===== src/rtl/common_pkg.sv =====
// Shared types and constants for the RV32M multiply/divide unit.
// Contents: muldiv_op_t (operation encoding), muldiv_state_t (sequencer
// states), MULDIV_DIV_STEPS (restoring-divider iteration count).
package common_pkg;

    localparam int unsigned MULDIV_DIV_STEPS = 32;

    typedef enum logic [2:0] {
        OP_MUL  = 3'd0,
        OP_MULH = 3'd1,
        OP_DIV  = 3'd2,
        OP_DIVU = 3'd3,
        OP_REM  = 3'd4,
        OP_REMU = 3'd5
    } muldiv_op_t;

    typedef enum logic [1:0] {
        S_IDLE = 2'd0,
        S_MUL  = 2'd1,
        S_DIV  = 2'd2,
        S_DONE = 2'd3
    } muldiv_state_t;

endpackage


===== src/rtl/muldiv_div_step.sv =====
// One combinational restoring-division iteration.
// Ports:
//   rem          in   partial remainder (always < divisor for a non-zero divisor)
//   dividend_bit in   next dividend bit, MSB first
//   divisor      in   unsigned divisor
//   rem_next     out  partial remainder after the trial subtraction
//   quo_bit      out  quotient bit produced by this step
module muldiv_div_step #(
    parameter int unsigned W = 32
) (
    input  logic [W-1:0] rem,
    input  logic         dividend_bit,
    input  logic [W-1:0] divisor,
    output logic [W-1:0] rem_next,
    output logic         quo_bit
);

    logic [W:0] shifted;
    logic [W:0] diff;

    // Bit W of the difference is the borrow: set only when shifted < divisor.
    always_comb begin
        shifted  = {rem, dividend_bit};
        diff     = shifted - {1'b0, divisor};
        quo_bit  = ~diff[W];
        rem_next = quo_bit ? diff[W-1:0] : shifted[W-1:0];
    end

endmodule


===== src/rtl/muldiv_unit.sv =====
// RV32M multi-cycle multiply/divide sequencer for the execute stage.
// Accepts one operation over in_valid/in_ready, runs a one-cycle registered
// multiply or a DIV_STEPS-step restoring divide on magnitudes, and holds the
// sign-corrected result until out_ready.
// Optional macro MULDIV_DIV_SHORTCUT_EN: divide-by-zero and signed overflow
// skip the divider and go straight to DONE.
// Ports:
//   clk, rst                      clock, asynchronous active-high reset
//   in_valid/in_ready             operation handshake (in_ready combinational)
//   op, operand_a, operand_b      operation and rs1/rs2 values
//   rd_in                         destination tag
//   flush                         abandon any in-flight operation
//   out_valid/out_ready           result handshake
//   out_result, out_rd            registered result and its tag
//   busy                          unit is not idle (combinational)
module muldiv_unit
    import common_pkg::*;
#(
    parameter int unsigned DATA_WIDTH = 32,
    parameter int unsigned DIV_STEPS  = MULDIV_DIV_STEPS
) (
    input  logic                  clk,
    input  logic                  rst,
    input  logic                  in_valid,
    output logic                  in_ready,
    input  muldiv_op_t            op,
    input  logic [DATA_WIDTH-1:0] operand_a,
    input  logic [DATA_WIDTH-1:0] operand_b,
    input  logic [4:0]            rd_in,
    input  logic                  flush,
    output logic                  out_valid,
    input  logic                  out_ready,
    output logic [DATA_WIDTH-1:0] out_result,
    output logic [4:0]            out_rd,
    output logic                  busy
);

    localparam int unsigned W     = DATA_WIDTH;
    localparam int unsigned PW    = 2 * DATA_WIDTH;
    localparam int unsigned CNT_W = (DIV_STEPS > 1) ? $clog2(DIV_STEPS) : 1;
    localparam logic [W-1:0] INT_MIN = {1'b1, {(W-1){1'b0}}};

    muldiv_state_t state, state_d;

    muldiv_op_t        op_q;
    logic [4:0]        rd_q;
    logic [W-1:0]      a_mag, b_mag;
    logic [W-1:0]      quo;        // dividend shifts out MSB-first, quotient shifts in
    logic [W-1:0]      rem;
    logic [CNT_W-1:0]  cnt;
    logic              sign_a, neg_q, div_zero, div_ovf;

    logic              accept;
    logic              in_is_mul, in_is_signed, in_special;
    logic              in_dz, in_ovf;
    logic [W-1:0]      in_a_mag, in_b_mag;
    logic [W-1:0]      step_rem;
    logic              step_q;
    logic [PW-1:0]     prod_mag, prod;

    assign in_ready = (state == S_IDLE) && !flush;
    assign busy     = (state != S_IDLE);
    assign accept   = in_valid && in_ready;

    // Accept-time decode: magnitudes, signedness and RISC-V special cases.
    always_comb begin
        in_is_mul    = (op == OP_MUL) || (op == OP_MULH);
        in_is_signed = (op == OP_MUL) || (op == OP_MULH) || (op == OP_DIV) || (op == OP_REM);
        in_a_mag     = (in_is_signed && operand_a[W-1]) ? -operand_a : operand_a;
        in_b_mag     = (in_is_signed && operand_b[W-1]) ? -operand_b : operand_b;
        in_dz        = !in_is_mul && (operand_b == '0);
        in_ovf       = ((op == OP_DIV) || (op == OP_REM)) &&
                       (operand_a == INT_MIN) && (operand_b == '1);
        in_special   = in_dz || in_ovf;
    end

    muldiv_div_step #(.W(W)) u_step (
        .rem          (rem),
        .dividend_bit (quo[W-1]),
        .divisor      (b_mag),
        .rem_next     (step_rem),
        .quo_bit      (step_q)
    );

    always_comb begin
        prod_mag = PW'(a_mag) * PW'(b_mag);
        prod     = neg_q ? -prod_mag : prod_mag;
    end

    // Sign fix plus divide-by-zero / overflow substitution.
    function automatic logic [W-1:0] div_result(
        input muldiv_op_t o,
        input logic [W-1:0] q,
        input logic [W-1:0] r,
        input logic nq,
        input logic sa,
        input logic dz,
        input logic ov,
        input logic [W-1:0] amag
    );
        logic [W-1:0] qf;
        logic [W-1:0] rf;
        qf = nq ? -q : q;
        rf = sa ? -r : r;
        if (dz) begin
            qf = '1;
            rf = sa ? -amag : amag;   // restores the original dividend
        end else if (ov) begin
            qf = INT_MIN;
            rf = '0;
        end
        return ((o == OP_DIV) || (o == OP_DIVU)) ? qf : rf;
    endfunction

    always_ff @(posedge clk or posedge rst) begin
        if (rst) state <= S_IDLE;
        else     state <= state_d;
    end

    // Next-state logic.
    always_comb begin
        state_d = state;
        unique case (state)
            S_IDLE: begin
                if (accept) begin
                    if (in_is_mul) begin
                        state_d = S_MUL;
                    end else begin
`ifdef MULDIV_DIV_SHORTCUT_EN
                        state_d = in_special ? S_DONE : S_DIV;
`else
                        state_d = S_DIV;
`endif
                    end
                end
            end
            S_MUL:  state_d = S_DONE;
            S_DIV:  if (cnt == '0) state_d = S_DONE;
            S_DONE: if (out_valid && out_ready) state_d = S_IDLE;
            default: state_d = S_IDLE;
        endcase
        if (flush) state_d = S_IDLE;
    end

    // Operand capture, divider iteration and result registers.
    always_ff @(posedge clk or posedge rst) begin
        if (rst) begin
            op_q       <= OP_MUL;
            rd_q       <= '0;
            a_mag      <= '0;
            b_mag      <= '0;
            quo        <= '0;
            rem        <= '0;
            cnt        <= '0;
            sign_a     <= 1'b0;
            neg_q      <= 1'b0;
            div_zero   <= 1'b0;
            div_ovf    <= 1'b0;
            out_valid  <= 1'b0;
            out_result <= '0;
            out_rd     <= '0;
        end else if (flush) begin
            out_valid <= 1'b0;
            cnt       <= '0;
        end else begin
            unique case (state)
                S_IDLE: begin
                    if (accept) begin
                        op_q     <= op;
                        rd_q     <= rd_in;
                        a_mag    <= in_a_mag;
                        b_mag    <= in_b_mag;
                        quo      <= in_a_mag;
                        rem      <= '0;
                        cnt      <= CNT_W'(DIV_STEPS - 1);
                        sign_a   <= in_is_signed && operand_a[W-1];
                        neg_q    <= in_is_signed && (operand_a[W-1] ^ operand_b[W-1]);
                        div_zero <= in_dz;
                        div_ovf  <= in_ovf;
                    end
                end
                S_MUL: begin
                    out_result <= (op_q == OP_MULH) ? prod[PW-1:W] : prod[W-1:0];
                    out_rd     <= rd_q;
                    out_valid  <= 1'b1;
                end
                S_DIV: begin
                    rem <= step_rem;
                    quo <= {quo[W-2:0], step_q};
                    cnt <= cnt - CNT_W'(1);
                    if (cnt == '0) begin
                        out_result <= div_result(op_q, {quo[W-2:0], step_q}, step_rem,
                                                 neg_q, sign_a, div_zero, div_ovf, a_mag);
                        out_rd     <= rd_q;
                        out_valid  <= 1'b1;
                    end
                end
                S_DONE: begin
                    // Entered without a result only via the special-case shortcut.
                    if (!out_valid) begin
                        out_result <= div_result(op_q, '0, '0, neg_q, sign_a,
                                                 div_zero, div_ovf, a_mag);
                        out_rd     <= rd_q;
                        out_valid  <= 1'b1;
                    end else if (out_ready) begin
                        out_valid <= 1'b0;
                    end
                end
                default: out_valid <= 1'b0;
            endcase
        end
    end

endmodule


===== config.mk =====
export PLATFORM = asap7
export DESIGN_NAME = muldiv_unit
export DESIGN_NICKNAME = d
export VERILOG_FILES = /design/src/rtl/common_pkg.sv /design/src/rtl/muldiv_div_step.sv /design/src/rtl/muldiv_unit.sv
export SDC_FILE = /design/constraint.sdc
export NUM_CORES = 2
export LEC_CHECK = 0
export ABC_CLOCK_PERIOD_IN_PS = 2650
export BUFFER_PORTS_ARGS = -buffer_cell BUFx4_ASAP7_75t_R
export CAP_MARGIN = 20
export CELL_PAD_IN_SITES_DETAIL_PLACEMENT = 1
export CELL_PAD_IN_SITES_GLOBAL_PLACEMENT = 2
export CORE_AREA = 1 1 39.1 48.8
export CORNER = WC
export DETAILED_ROUTE_END_ITERATION = 10
export DIE_AREA = 0 0 40.1 49.8
export MAX_ROUTING_LAYER = M5
export PLACE_DENSITY = 0.84
export SLEW_MARGIN = 20
export SYNTH_ARGS = -nofsm -noshare
export SYNTH_HDL_FRONTEND = slang
export SYNTH_SLANG_ARGS = --single-unit
export TNS_END_PERCENT = 5

===== constraint.sdc =====
# times in ps, capacitances in fF
create_clock -name clk -period 2650 [get_ports clk]
set_input_delay 795 -clock clk [delete_from_list [all_inputs] [get_ports clk]]
set_output_delay 795 -clock clk [all_outputs]
set_load 2 [all_outputs]

* Yosys cells after proc, flatten, opt, wreduce, memory -nomap -nowiden
Cells that the tools add are included.
Operators by class: add/subtract/negate cells 8, multipliers 1, eq/ne operators 17, multiplexer cells 41, bitwise logic cells 3, reduce and logical (&&, ||, !) cells 31
Operators by type and width (number):
- 32-bit two-way mux | 20
- 32-bit negator | 5
- 32-bit case mux with 2 select lines | 2
- 32-bit case mux with 3 select lines | 1
- 32-bit == test (second input constant) | 2
- 32-bit by 32-bit multiplier with 64-bit output | 1
- 64-bit two-way mux | 1
- 64-bit negator | 1
- 33-bit by 32-bit subtractor with 33-bit output | 1
- 32-bit logical NOT | 1
- 5-bit two-way mux | 4
- 5-bit case mux with 3 select lines | 1
- 2-bit two-way mux | 5
- 5-bit case mux with 2 select lines | 1
- 3-bit by 2-bit == test with 1-bit output (second input constant) | 3
- 1-bit logical AND | 9
- 3-bit inequality test (second input constant) | 3
- 3-bit AND reduction | 3
- 2-bit case mux with 4 select lines | 1
- 3-bit by 1-bit == test with 1-bit output (second input constant) | 2
- 2-bit inequality test (second input constant) | 3
- 3-bit nonzero test | 2
- 5-bit logical NOT | 1
- 1-bit logical OR | 5
- other kinds (15) | 23
Storage, ports and cells: register bits after elaboration 185, output and inout port bits 40, logic and storage cells 116

* Longest topological paths before layout
word-level depth 9, gate-level depth with buffers 42, mapped depth without buffers 35

* By module
From an unflattened synthesis, not the netlist that was laid out.
Unflattened totals: cells, all modules 7050, area, all modules 758.437 um2
By module, submodules not included:
- muldiv_unit | times used 1, cells each 6597, area each 708.748 um2
- muldiv_div_step | times used 1, cells each 453, area each 49.689 um2

* Least setup slack after synthesis
No wires, ideal clock.
path kind register to register, from reg a_mag[1], to reg out_result[25], setup time 37.9 ps, arrival 1903.9 ps, data required time 2612.1 ps, setup slack 708.2 ps, stages on the path, launching flop included 39, buffers on the path 6, clock period less this slack 1941.8 ps, cell sequence DFFASRHQNx1 -> BUFx2 -> BUFx2 -> BUFx2 -> BUFx2 -> BUFx2 -> NOR2x1 -> XNOR2x2 -> XNOR2x2 -> FAx1 -> INVx1 -> FAx1 -> INVx1 -> FAx1 -> INVx1 -> FAx1 -> INVx1 -> FAx1 -> [... 3 more ...] -> FAx1 -> XOR2x2 -> AND2x2 -> AND2x2 -> AND2x2 -> AND3x1 -> AO21x1 -> OR3x1 -> XNOR2x2 -> AND3x1 -> AND4x1 -> AND3x2 -> BUFx6f -> AND5x2 -> AO21x1 -> XNOR2x2 -> OA211x2 -> AOI21x1
On the way: word-level cells in the longest chain between the ends 6, elaborated cells on any way between the ends 13
Ends and longest elaborated chain:
- start, declared | RTL line muldiv_unit.sv:47 | logic [W-1:0] a_mag, b_mag;
- start signal, assigned | RTL line muldiv_unit.sv:171 | a_mag <= in_a_mag;
- parallel branches: the longest is 5 deep, another holds 32-bit by 32-bit multiplier with 64-bit output
- 32-bit case mux with 3 select lines (*) | RTL line muldiv_unit.sv:166 | unique case (state)
- end signal, assigned | RTL line muldiv_unit.sv:183 | out_result <= (op_q == OP_MULH) ? prod[PW-1:W] : prod[W-1:0];
- end signal, assigned | RTL line muldiv_unit.sv:192 | out_result <= div_result(op_q, {quo[W-2:0], step_q}, step_rem,
- end signal, assigned | RTL line muldiv_unit.sv:201 | out_result <= div_result(op_q, '0, '0, neg_q, sign_a,
- end, declared | RTL line muldiv_unit.sv:33 | output logic [DATA_WIDTH-1:0] out_result,
Every way passes the cells marked *. The select of a mux whose other input is x is not followed. A chain may end at the register's enable or synchronous reset.

* Worst setup path after layout
from reg a_mag[12], to reg out_result[28]
The elaborated chain is that of the path after synthesis.

==> reports/summary.txt <==
Run status = finished, final reports clean
Die area = 2000 µm²
Critical Path AT = 2249 ps
Design Area, Final = 784 µm²
Worst slew pin tran = 290 ps
Post-synth ARST share = 100%
Hold Fails Final Rpt = 0
N_diodes = 0
Top-area cell type share of the netlist area = 23.8%
Starting Density = 41.9%
Nets@finish = 7,963
R2r setup slk = 492 ps
Cts bufs inserted = 17
Clock Skews = 17.7 ps
CTS Hold Bufs = 0
Final setup fails = 0
M4 WL = 1.44 mm
Vias = 55.7k
Worst Setup End Kind = flop
Cell taking the most area after synthesis = FAx1
Critical Path Start Type = flop
Vias per cell = 7.46
Drt drc = 0
Hold Path Class = flop to flop
Setup bufs post-CTS = 0
FP Rows = 176
WS Path Type = flop to flop
Post-CTS Resized = 0
CTS tree = done
Post-route ant nets = 0
Max Freq = 463 MHz
H-tree depth = 4
Post-synth top flop = DFFASRHQNx1
GR Overflow Total = 0
DP Area = 769 µm²
Core area = 1810 µm²
Root Buffer = BUFx16f
Critical Path RT = 2741 ps
RSZ-0062 raised after global routing = false
Relative slew slack = 9.26%
Post-synthesis cell area = 757 µm²
Most instantiated cells after synthesis = INVx1 (1,752), NOR2x1 (1,023), FAx1 (884)
Crit-path slowest cell = DFFASRHQNx1
Die H = 49.8 µm
Flops & latches, synth = 185
Crit path time final = 2158 ps
# IOs = 117
Routed wire length = 22.2 mm
Setup TNS = 0 ps
Largest net degree at the start of global routing = 72
CP max stage delay = 176 ps
First-pass GRT wire length = 33.0 mm
Clock Path Buffers = 2
Sink Count = 185
Initial DRC Count = 1,207
Synth warnings = 1
Largest cells by area after synthesis = FAx1 (24%), NOR2x1 (12%), INVx1 (10%)
Share of cells above drive strength 1 = 25.2%
Fin crit share = 81.4%
Post-layout util = 43.3%
Max FO, Critical Path = 25
Gp weighted congestion = 0.708
Clock transition at path regs = 23 ps
Tot GR Track Use = 17.4%
Max_cap viols = 0
Syn_area_per_cell = 0.108 µm²
Detailed Routing Iterations Pass 1 = 4
Cell with the most instances after synthesis = INVx1
Input/output buffers = 116
Wire length on M2 = 6.87 mm
Netlist cell types = 51
Final max-slew violation count = 0
Worst-Skew Late Latency = 108 ps
Final HPWL DP = 18.3 mm
Vias in the first global route = 55.3k
Syn Inst Count = 6,981
Buf/Inv on CP = 8
Die W = 40.1 µm
Min Hold Slack = 83.5 ps
Layout area overhead = 3.52%
DR WL/cell = 2.98 µm
Top delay family on crit path = adder cells
Register area share after synthesis = 9.26%
M3 wire len = 12.7 mm
Area of the multi-input gates = 579 µm²
Reg area = 70.1 µm²
# fillers = 12.4k
Most frequent CP cell = FAx1
==> state kept, by name (all words and copies together) (netlist names) <==
name        flops
a_mag          32
b_mag          32
cnt             5
div_ovf         1
div_zero        1
neg_q           1
op_q            3
out_rd          5
out_result     32
out_valid       1
quo            32
rd_q            5
rem            32
sign_a          1
state           2
==> path summary, 6_finish.rpt <==
path	from	to	depth (start not counted)
min in group asynchronous	rst	quo[24]	2
worst min register to register	out_result[7]	out_result[7]	1
worst max register to register	a_mag[12]	out_result[28]	33
worst min-delay path	out_result[7]	out_result[7]	1
worst max-delay path	a_mag[12]	out_result[28]	33
max in group asynchronous	rst	b_mag[8]	4
==> kinds of logic after synthesis <==
family | count (synthesis) | share of synthesized area [%]
AOI/OAI and AO/OA | 911 | 13.6
xor gates and xnor gates | 554 | 11.8
adders and majority gates | 972 | 25.4
buffers and inverters | 2178 | 14.3
DFF | 185 | 9.26
other | 1 | 0.00578
and+or+nand+nor | 2180 | 25.7
==> per-layer routing <==
metal	share of wire (%)	global-route usage [%]	up-vias
M7	0	-	-
M6	0	-	0
M5	5.3	4.47	0
M4	6.5	1.30	401
M3	57	31.9	2736
M2	31	26.5	33660
M1	-	-	18862
==> cells in the final DEF, fill, tap and decap left out, drive strengths merged, types with 12 or more instances in the layout <==
cell type     n
AND2        248
AND3        147
AND4         68
AND5         23
AO21        273
AO221        48
AO32         24
AOI21        87
AOI211       12
BUF         262
DFFASRHQN   185
FA          884
INV        1759
MAJ          88
NAND2       208
NOR2       1023
OA21        184
OA211       114
OA22         12
OAI21        67
OAI22        27
OR2         252
OR3         155
OR4          35
TIEHI       185
XNOR2       363
XOR2        191
==> worst reg2reg max path: cells and delay by family, from the launching register on <==
kind	cells	stage delay, ps
buffers and inverters	8	369
AND/OR/NAND/NOR	10	540
XOR/XNOR	3	186
flip-flops	1	176
adder cells (fa/ha/maj)	8	705
AO/OA/AOI/OAI	4	175
==> metrics by stage <==
stage	instances	setup slack [ps]
floorplan	7165	708
global placement	7404	525
detailed placement	7404	517
CTS	7436	479
global route	7456	406
finish	7456	492
==> layout make-up <==
cell class | count | share of cell area [%]
clock buffers | 18 | 0.960
clock inverters | 14 | 0.400
inverters | 1752 | 9.78
multi-input cells | 4617 | 73.9
flip-flops and latches | 185 | 8.95
well taps | 441 | 1.64
tie cells | 185 | 1.03
repair buffers | 244 | 3.37
Power is not shown: default switching activity piles up to over one toggle a cycle in this logic, so the estimate is an artifact.
